### src/rtl/gcore_pkg.sv
// Shared definitions for the gcore decoder and fetch unit:
// opcode byte values and the fetch FSM state encoding.
package gcore_pkg;

   localparam logic [7:0] OP_NOP  = 8'h00;
   localparam logic [7:0] OP_LDA  = 8'h01;
   localparam logic [7:0] OP_STA  = 8'h02;
   localparam logic [7:0] OP_ADD  = 8'h03;
   localparam logic [7:0] OP_SUB  = 8'h04;
   localparam logic [7:0] OP_AND  = 8'h05;
   localparam logic [7:0] OP_OR   = 8'h06;
   localparam logic [7:0] OP_XOR  = 8'h07;
   localparam logic [7:0] OP_SLL  = 8'h08;
   localparam logic [7:0] OP_JUMP = 8'h09;
   localparam logic [7:0] OP_BZ   = 8'h0A;

   typedef enum logic [1:0] {
      IDLE      = 2'd0,
      FETCH_OP  = 2'd1,
      FETCH_ARG = 2'd2,
      ISSUE     = 2'd3
   } fetch_state_t;

endpackage

### src/rtl/gcore_fetch.sv
// Instruction fetch for gcore: reads a two-byte instruction (opcode, operand),
// presents it to execute, then advances or redirects the program counter.
module gcore_fetch
   import gcore_pkg::*;
#(
   parameter logic [7:0] RESET_PC = 8'h00
) (
   input  logic       clk,
   input  logic       rst_n,
   input  logic       run,
   output logic       imem_req,
   output logic [7:0] imem_addr,
   input  logic       imem_ack,
   input  logic [7:0] imem_rdata,
   output logic [7:0] op,
   output logic [7:0] arg,
   output logic       op_valid,
   input  logic       op_ready,
   input  logic       jump,
   input  logic       brach,
   input  logic       acc_zero,
   output logic [7:0] pc
);

   fetch_state_t state, state_d;
   logic [7:0]   pc_d, op_d, arg_d;

   always_ff @(posedge clk) begin
      if (!rst_n) begin
         state <= IDLE;
         pc    <= RESET_PC;
         op    <= OP_NOP;
         arg   <= 8'h00;
      end else begin
         state <= state_d;
         pc    <= pc_d;
         op    <= op_d;
         arg   <= arg_d;
      end
   end

   // run is only consulted from IDLE and at acceptance, so a started fetch always issues.
   always_comb begin
      state_d   = state;
      pc_d      = pc;
      op_d      = op;
      arg_d     = arg;
      imem_req  = 1'b0;
      imem_addr = pc;
      op_valid  = 1'b0;
      case (state)
         IDLE: begin
            if (run) state_d = FETCH_OP;
         end
         FETCH_OP: begin
            imem_req = 1'b1;
            if (imem_ack) begin
               op_d    = imem_rdata;
               state_d = FETCH_ARG;
            end
         end
         FETCH_ARG: begin
            imem_req  = 1'b1;
            imem_addr = pc + 8'd1;
            if (imem_ack) begin
               arg_d   = imem_rdata;
               state_d = ISSUE;
            end
         end
         ISSUE: begin
            op_valid = 1'b1;
            if (op_ready) begin
               pc_d    = (jump || (brach && acc_zero)) ? arg : pc + 8'd2;
               state_d = run ? FETCH_OP : IDLE;
            end
         end
         default: state_d = IDLE;
      endcase
   end

endmodule

### config.mk
export PLATFORM = ihp-sg13g2
export DESIGN_NAME = gcore_fetch
export DESIGN_NICKNAME = d
export VERILOG_FILES = /design/src/rtl/gcore_pkg.sv /design/src/rtl/gcore_fetch.sv
export SDC_FILE = /design/constraint.sdc
export NUM_CORES = 1
export LEC_CHECK = 0
export BUFFER_PORTS_ARGS = -buffer_cell sg13g2_buf_4
export CORE_AREA = 18 18 89 92
export CTS_CLUSTER_DIAMETER = 150
export DETAILED_ROUTE_END_ITERATION = 8
export DIE_AREA = 0 0 107 110
export PLACE_DENSITY_LB_ADDON = 0.12
export SETUP_SLACK_MARGIN = 0.5
export SYNTH_ARGS = -nofsm -noshare
export SYNTH_HDL_FRONTEND = slang
export SYNTH_SLANG_ARGS = --single-unit
### constraint.sdc
create_clock -name clk -period 1.52 [get_ports clk]
set_input_delay 0.152 -clock clk [delete_from_list [all_inputs] [get_ports clk]]
set_output_delay 0.152 -clock clk [all_outputs]
set_load 0.02 [all_outputs]
==> run metrics, run 1 <==
result of the run=finished clean; hpwl dp=4.34 mm; max-fanout violation count=0; Die Width=~110 µm; PnR worst setup slack=between 300 and 400 ps; vias in the first global route=about 1400; largest net degree at the start of global routing=9; CP endpoint kind=primary output; Area Overhead vs Synth=42.8%; Tcrit/Tclk final=78.1%; pre-CTS setup slack=353 ps; H-tree level count=2; ANT nets after route=0; std cell rows=19; Die Height=approximately 110 µm; Metal4 WL=about 240 µm; clk root buf=buf_4; startpoint types=flop; Period minus WS final=about 1200 ps; register area share after synthesis=about 48%; CP arrival=around 1000 ps; global placement routability congestion=0.488; setup TNS=0 ps; # DRC=0; Setup Skew=between 3 and 4 ps; Inserted Diodes=0; CTS tree=done; Setup Crit Path Kind=flop to primary output; hold_buf cts=0; Starting Density=52.7%; Fillers=roughly 240; RSZ-0062 raised after global routing=true; Mapped Area=approximately 2700 µm²; Setup-failing EPs final=0; Num CTS Buffers=5; # Taps=0; layout net count=~280; worst-margin pin slew=161 ps; fraction of layout cells with a size suffix above 1=29.0%; later-pin clock latency in the skew report=~190 ps; Critical Path Fanout Max=4; initial antenna violation count=0; Post-Syn Area per Cell=16.8 µm²; Max Cap Viol=0; DRT Metal2 WL=roughly 3.2 mm; Metal3 WL=2.26 mm; DR iter-0 viols=between 50 and 60; Port Buf Inserts=between 40 and 50; Final Hold Vio Count=0; Total Wirelength=approximately 5.7 mm; pwr dens=360 nW/µm²; VDD IR max=roughly 0.0048 V; relative slew slack=between 90% and 100%; core footprint=about 5100 µm²; vias post-DR=roughly 1300; Top-Level Pins=50; Max Clk Rate=around 840 MHz; first drt pass iteration count=4; Synth warnings=1; DR WL/cell=22.0 µm; Post-Syn Instances=around 160; first-pass GRT wire length=between 9 and 10 mm; Seq cells post-synth=26; post-synth cell types=27; Hold Path Class=input port to flop; All-Layer GR Usage=under 10%; clock sink total=26; WP data required=1370 ps; top routing layer in use=Metal4; CTS Buffer Depth=2; static leakage=just over 100 nW; total grt overflow=0; clock-pin transition on the worst setup and hold timing paths=around 50 ps; Die ar.=between 10000 and 15000 µm²; max-slew violations=0; Via density=a little over 5
[cell usage after synthesis]
library cell  count  area (µm²)
tiehi             1        7.26
and2_1           15         136
nand4_1           2        21.8
buf_8             2        47.2
a22oi_1           4        43.4
nor4_1            2        21.8
nor3_1            3        27.2
buf_1             3        21.8
and4_1            1        14.5
nor2b_2           1        12.7
nor2b_1           3        27.2
a21o_1            2        25.4
nand2_1          14         102
mux2_1           10         181
buf_2             5        45.4
nor2_1            7        50.8
xor2_1            4        58.1
nand2b_1          1        9.07
and3_1            2        25.4
inv_1             3        16.3
o21ai_1          11        99.8
buf_16            1        45.4
nand3_1          14         127
a221oi_1          1        14.5
a21oi_1          16         145
dfrbpq_1         26        1270
xnor2_1           5        72.6
[report_power, final]
group          internal (mW)  switching [mW]  total (mW)
Combinational         0.0751          0.0718       0.147
Sequential             0.945         0.00718       0.952
Clock                  0.126           0.150       0.275
Total                   1.15           0.229        1.37
[state kept, by name (all words and copies together) (netlist names)]
register and flops:
arg 8, op 8, pc 8, state 2
[metrics by stage]
| stage | util [%] | hold slack [ps] | cells | power, mW | instance area [µm²] |
|---|---|---|---|---|---|
| after floorplan | - | 255 | 184 | 1.05 | 2860 |
| after global placement | 69.0 | 308 | 234 | 1.10 | 3500 |
| after detailed placement | 69.0 | 310 | 234 | 1.10 | 3500 |
| after CTS | 73.4 | 122 | 253 | 1.37 | 3720 |
| after global routing | 75.3 | 118 | 259 | 1.42 | 3820 |
| final | 75.3 | 129 | 259 | 1.37 | 3820 |
[layout make-up]
class | count | area (µm²) | share of cell area, %
clock buffers | 5 | 72.6 | 1.90
clock inverters | 2 | 10.9 | 0.285
inverters | 3 | 16.3 | 0.428
multi-input cells | 118 | 1260 | 33.1
flip-flops and latches | 26 | 1280 | 33.6
tie cells | 26 | 189 | 4.95
repair buffers | 79 | 983 | 25.8
[cells by family after synthesis]
kind of cell	share of synthesized area, %
multiplexers	6.79
other	0.272
buffers and inverters	6.59
AO/OA/AOI/OAI	12.3
XOR/XNOR	4.89
AND/OR/NAND/NOR	21.5
flip-flops	47.7
[worst max-delay path, cell delays in order, from the launching register on]
cell	delay (ps)
dfrbpq_2	210
nand4_1	150
buf_1	110
nor3_2	110
xor2_1	150
buf_4	130
[worst paths after layout]
kind,from,cells past startpoint,slack [ps],endpoint
max,pc[2],5,330,imem_addr[6]
min,rst_n,2,130,pc[0]
max reg2reg,state[1],6,540,op[7]
min reg2reg,arg[4],2,320,arg[4]
[cells in the final DEF (no fill, tap or decap), types with 2 or more instances in the layout]
master     n
a21o_1     2
a21oi_1   16
a22oi_1    4
and2_1    15
and3_1     2
buf_1     22
buf_2      4
buf_4     56
buf_8      2
dfrbpq_1  22
dfrbpq_2   4
inv_1      5
mux2_1    10
nand2_1   11
nand2_2    3
nand3_1   14
nand4_1    2
nor2_1     5
nor2_2     2
nor2b_1    3
nor3_1     2
nor4_2     2
o21ai_1   11
tiehi     26
xnor2_1    5
xor2_1     4
[metal layers]
metal / GRT usage (%) / vias up
Metal1: - / 745
Metal2: 19.3 / 557
Metal4: 0.159 / 0
Metal3: 9.89 / 32
Metal5: 0 / -
[what timing repair did]
item,in CTS,in global routing
endpoints found under the setup margin,18,26
setup buffers,12,6
pin swaps,2,7
resized for setup,12,9
(Power assumes the default switching activity.)
==> inputs of run 2 (changes only) <==
ABC_AREA = 1   (was not set)
CORE_AREA = 18 18 90 93   (was 18 18 89 92)
DIE_AREA = 0 0 108 111   (was 0 0 107 110)
clock period = 1.1 ns   (was 1.52 ns; I/O delays follow)
==> run 2 against run 1 <==
Against the previous run:
- the run now ends with setup timing unresolved
- sequential share of layout area decreased by 4.8 points
- clock power rose by 42%
- cell count rose by 21%
- critical path depth rose by 5
- global-route usage increased by 1.2 points
- final area rose by 20%
- combinational power grew to 3.5 times the previous value
- synthesized cell count is 3.8% higher
- highest routed layer unchanged
- sequential power up 47%
- total power is 68% higher
- clock skew increased by 2.0 ps
- critical path type is now flop to flop
==> run metrics, run 2 <==
complex-gate fraction of the synthesized area=22.1% (+9.8 points); result of the run=finished, violations left; first-pass GRT wire length=11.0 mm (+21%); clk root buf=buf_4; std cell rows=19 (unchanged); most frequent cells in the layout=45 x buf_1, 34 x buf_4, 33 x buf_8; Metal3 WL=3.08 mm (+36%); DRT Metal2 WL=4.59 mm (+43%); startpoint types=flop; most frequent CP cell=buf_1; Die Height=111 µm (+0.91%); relative slew slack=92.6% (-0.98 points); Hold Path Class=input port to flop; Max Cap Viol=0 (unchanged); PnR Total Power=2.30 mW (+68%); fin util=89.3% (+14 points); Critical Path Fanout Max=3 (-1); H-tree level count=2 (unchanged); Most used DFF post-synth=dfrbpq_1; Tcrit/Tclk final=107%; PnR worst setup slack=-79.8 ps (-412 ps); ANT nets after route=0 (unchanged); vias post-DR=1762 (+32%); # DRC=0 (unchanged); critical path cell sequence=nand2_2 > buf_2 > o21ai_1 > buf_1 > buf_1 > buf_1 > buf_1 > buf_1 > nand3_1 > a21oi_1; failing checks=setup timing; clock-pin transition on the worst setup and hold timing paths=50 ps (about the same); Placed Area=3480 µm² (-0.57%); Period minus WS final=between 1000 and 1500 ps; max-fanout violation count=0 (unchanged); initial antenna violation count=0 (unchanged); synth cell count leaders=31 x a21oi_1, 26 x dfrbpq_1, 26 x o21ai_1, 22 x inv_1, 13 x nand2_1; largest family of logic cells by synthesized area=compound AO/OA/AOI/OAI gates; Mapped Area=2520 µm² (-5.7%); biggest regs=arg x8, op x8, pc x8; CP arrival=1250 ps (+210 ps); Setup Skew=5.74 ps (+2.05 ps); global placement routability congestion=0.523 (+7.0%); Post-Syn Instances=165 (+3.8%); Num CTS Buffers=5 (unchanged); clock sink total=26 (unchanged); mux cell area share after synthesis=1.44% (-5.3 points); CTS Buffer Depth=2 (unchanged); total grt overflow=0 (unchanged); first drt pass iteration count=4 (unchanged); largest net degree at the start of global routing=9 (unchanged); post-synth cell types=22 (-19%); Metal3 GRT Util=11.5% (+1.6 points); All-Layer GR Usage=8.32% (+1.2 points); hpwl dp=4.45 mm (+2.4%); CP peak stage delay=200 ps (about the same); ranking of synthesized cells by area=dfrbpq_1 51%, a21oi_1 11%, o21ai_1 9.4%, inv_1 4.8%, nand2_1 3.7%; Setup-failing EPs final=8 (+8); post-route cell area=4590 µm² (+20%); post-synthesis xor/xnor area fraction=1.73% (-3.2 points); Inserted Diodes=0 (unchanged); CP endpoint kind=flop; worst-margin pin slew=185 ps (+24.4 ps); Synth warnings=1 (unchanged); DR iter-0 viols=142 (+160%); DR WL/cell=26.5 µm (+21%); Port Buf Inserts=49 (unchanged); Die ar.=12000 µm² (+1.9%); register area share after synthesis=50.5% (+2.9 points); static leakage=91.7 nW (-11%); largest area contributor in the netlist=dfrbpq_1; vias in the first global route=1674 (+16%); # Taps=0 (unchanged); Top-Level Pins=50 (unchanged); GR Util Metal2=23.6% (+4.3 points); Area Overhead vs Synth=82.1%; Via density=5.61 (+8.9%); Starting Density=49.1% (-3.7 points); later-pin clock latency in the skew report=200 ps (about the same); Seq cells post-synth=26 (unchanged); Final Hold Vio Count=0 (unchanged); Total Wirelength=8.33 mm (+46%); Post-Syn Area per Cell=15.3 µm² (-9.1%); commonest non-fill, non-tap cell in the layout=buf_1; GRT busiest layer=Metal2; RSZ-0062 raised after global routing=true; VDD IR max=0.00698 V (+44%); Max Clk Rate=~850 MHz; slowest cell on the critical path=dfrbpq_2; share of the synthesized area in the top cell type=50.5% (+2.9 points); max-slew violations=0 (unchanged); Metal4 WL=669 µm (+180%); CTS tree=done; Metal4 Use GR=0% (-0.16 points); top-count cell post-synth=a21oi_1; layout net count=330 (+20%); pwr dens=502 nW/µm² (+39%); core footprint=5140 µm² (+1.4%); simple-gate area share of the yosys netlist=14.5% (-7.1 points); fraction of layout cells with a size suffix above 1=48.7% (+20 points); WP data required=1170 ps (-200 ps); Setup Crit Path Kind=flop to flop; Die Width=108 µm (+0.93%)
run 2: kinds of logic after synthesis:
group	count (synthesis)
flops	26
mux	2
simple gates	43
buf+inv	30
compound gates	60
other cells	1
xor+xnor	3
run 2: critical path: cells and delay by family (launching register included):
kind,cells,cell delay [ps]
flops,1,200
simple gates,2,160
buf+inv,6,460
compound gates,2,230
run 2: through the flow:
stage                     cells  setup slack, ps  setup TNS, ps  hold WS (ps)
final                       314            -79.8           -273          94.0
after global routing        314             -149          -1080          92.8
after CTS                   302             5.60              0          86.9
after detailed placement    243             51.7              0           296
after global placement      243              125              0           292
after floorplan             190              289              0           221
run 2: worst paths after layout:
kind,start,endpoint,slack [ps],cells past startpoint
worst min register to register,op[6],op[6],360,2
worst min-delay path,rst_n,pc[1],90,3
worst max register to register,pc[2],pc[5],-80,10
worst max-delay path,pc[2],pc[5],-80,10
run 2: what timing repair did:
action,4_1_cts,5_1_grt
pin swaps,14,16
endpoints found under the setup margin,60,60
resized for setup,72,26
setup buffers,52,12
hold buffers,0,0
run 2: power by group:
group,switching [mW],internal (mW),total (mW)
clock network,0.217,0.174,0.391
registers,0.0321,1.37,1.40
logic,0.229,0.288,0.516
run 2: final cells by class:
class | instances | area, µm²
clock buffer | 5 | 72.6
clock inverter | 2 | 10.9
fill | 153 | 548
inverter | 24 | 158
multi-input combinational | 108 | 1130
sequential | 26 | 1320
tie | 26 | 189
timing repair buffer | 123 | 1710
run 2: routing by layer:
layer	up-vias	share of wire, %
Metal3	90	37
Metal2	830	55
Metal1	842	-
Metal4	0	8.0
Metal5	-	0
==> inputs of run 3 (changes only) <==
ABC_AREA = not set   (was 1)
CORE_AREA = 18 18 91 94   (was 18 18 90 93)
DIE_AREA = 0 0 109 112   (was 0 0 108 111)
==> run 3 against run 2 <==
Against the previous run:
- the flow still finishes with violations (setup timing)
- global-route usage fell by 0.65 points
- sequential cell count is the same
- sequential share of layout area down 0.78 points
- register-to-register slack improved by 130 ps
- sequential power down 5%
- first-iteration DRC count up 4.2%
- die area rose by 1.8%
- total power shrank 12%
- final area grew 2.8%
- critical path type is now flop to primary output
- critical endpoint is now imem_addr[3]
==> run metrics, run 3 (same netlist as run 1, synthesis figures left out) <==
Hold Path Class=input port to flop; total grt overflow=0 (unchanged); vias post-DR=1820 (+3.3%); hold path start=imem_rdata[7]; std cell rows=19 (unchanged); Max Cap Viol=0 (unchanged); ANT nets after route=0 (unchanged); # Taps=0 (unchanged); Fillers=122 (-20%); CTS tree=done; Placed Area=3550 µm² (+2.1%); pwr dens=429 nW/µm² (-15%); area of the multi-input gates=1360 µm² (+20%); Port Buf Inserts=49 (unchanged); flop-to-flop setup slack=50 ps (+130 ps); largest net degree at the start of global routing=9 (unchanged); Die Height=112 µm (+0.90%); All-Layer GR Usage=7.67% (-0.65 points); worst-margin pin slew=220 ps (+34.7 ps); setup TNS=-532 ps (-259 ps); Starting Density=51.3% (+2.3 points); Num CTS Buffers=5 (unchanged); Period minus WS final=1320 ps (+138 ps); clock sink total=26 (unchanged); Final Hold Vio Count=0 (unchanged); relative slew slack=91.2% (-1.4 points); Setup Crit Path Kind=flop to primary output; reg2reg end=state[1]; fraction of layout cells with a size suffix above 1=47.0% (-1.8 points); static leakage=95.8 nW (+4.4%); result of the run=finished, violations left; Tcrit/Tclk final=120% (+13 points); Die Width=109 µm (+0.93%); clock-pin transition on the worst setup and hold timing paths=50 ps (about the same); failing checks=setup timing; Critical Path Fanout Max=3 (unchanged); clk root buf=buf_4; initial antenna violation count=0 (unchanged); layout net count=312 (-5.5%); Worst Hold Path EP=arg[7]; global placement routability congestion=0.511 (-2.1%); Total Wirelength=9.00 mm (+8.0%); max-slew violations=0 (unchanged); DR iter-0 viols=148 (+4.2%); CP arrival=1210 ps (-40 ps); DR WL/cell=30.4 µm (+15%); core footprint=5210 µm² (+1.3%); commonest non-fill, non-tap cell in the layout=buf_1; Sequential Area=1320 µm² (unchanged); Setup-failing EPs final=7 (-1); # DRC=0 (unchanged); post-route cell area=4720 µm² (+2.8%); worst hold stages=3 (unchanged); first drt pass iteration count=4 (unchanged); max-fanout violation count=0 (unchanged); biggest regs=arg x8, op x8, pc x8; first-pass GRT wire length=10.3 mm (-6.3%); vias in the first global route=1575 (-5.9%); reg2reg path depth=8 (-2); CP endpoint kind=primary output; Top-Level Pins=50 (unchanged); pre-CTS setup slack=68.0 ps (+16.3 ps); Worst R2R Start=state[0]; hold_buf cts=0 (unchanged); fin util=90.6% (+1.3 points); Area Overhead vs Synth=76.5%; Setup Skew=5.29 ps (-0.457 ps); RSZ-0062 raised after global routing=true; PnR worst setup slack=-218 ps (-138 ps); later-pin clock latency in the skew report=200 ps (about the same); VDD IR max=0.00401 V (-43%); Die ar.=12200 µm² (+1.8%); Inserted Diodes=0 (unchanged); H-tree level count=2 (unchanged); Via density=6.15 (+9.6%); startpoint types=flop; CTS Buffer Depth=2 (unchanged); Max Clk Rate=759 MHz (-11%); hold slack=96.7 ps (+2.73 ps); hpwl dp=4.50 mm (+1.2%); most frequent cells in the layout=40 x buf_1, 35 x buf_8, 33 x buf_4; WP data required=990 ps (-180 ps)
## run 3: cell type report
cell class | count | area share, %
Inverter | 3 | 0.462
Clock buffer | 5 | 1.54
Tie cell | 26 | 4.00
Multi-Input combinational cell | 118 | 28.7
Sequential cell | 26 | 28.0
Timing Repair Buffer | 116 | 37.1
Clock inverter | 2 | 0.231
## run 3: timing repair
item	CTS	global route
pin swaps	19	20
resized for setup	66	47
setup buffers	33	18
gates cloned	0	0
hold endpoints to repair	0	0
endpoints found under the setup margin	60	60
## run 3: how the worst max path moves through the flow
stage | from | end | slack [ps] | depth (start not counted)
4_1_cts | state[1] | imem_addr[6] | 6 | 5
6_report | state[1] | imem_addr[3] | -220 | 6
3_3_place_gp | state[1] | imem_addr[7] | 90 | 5
5_1_grt | state[1] | imem_addr[3] | -270 | 6
3_5_place_dp | state[1] | arg[3] | 70 | 5
2_1_floorplan | pc[1] | imem_addr[6] | 130 | 4
## run 3: worst max-delay path: stages, from the launching register on
cell	delay [ps]
dfrbpq_2	200
nor2b_2	140
nand2_2	110
buf_1	100
nor2_2	90
xor2_1	200
buf_4	160
## run 3: power breakdown
group / switching [mW] / internal, mW
sequential: 0.0143 / 1.31
clock: 0.232 / 0.174
combinational: 0.134 / 0.156
## run 3: per-stage QoR
stage               power, mW  cells
floorplan                1.47    184
global placement         1.52    238
detailed placement       1.53    238
CTS                      1.95    278
global route             2.08    296
finish                   2.02    296
## run 3: routing by layer
| metal | vias up | GRT usage [%] | wire length [µm] |
|---|---|---|---|
| Metal5 | - | 0 | 14 |
| Metal4 | 2 | 0.687 | 916 |
| Metal3 | 134 | 10.5 | 3550 |
| Metal2 | 865 | 21.3 | 4520 |
| Metal1 | 819 | - | - |
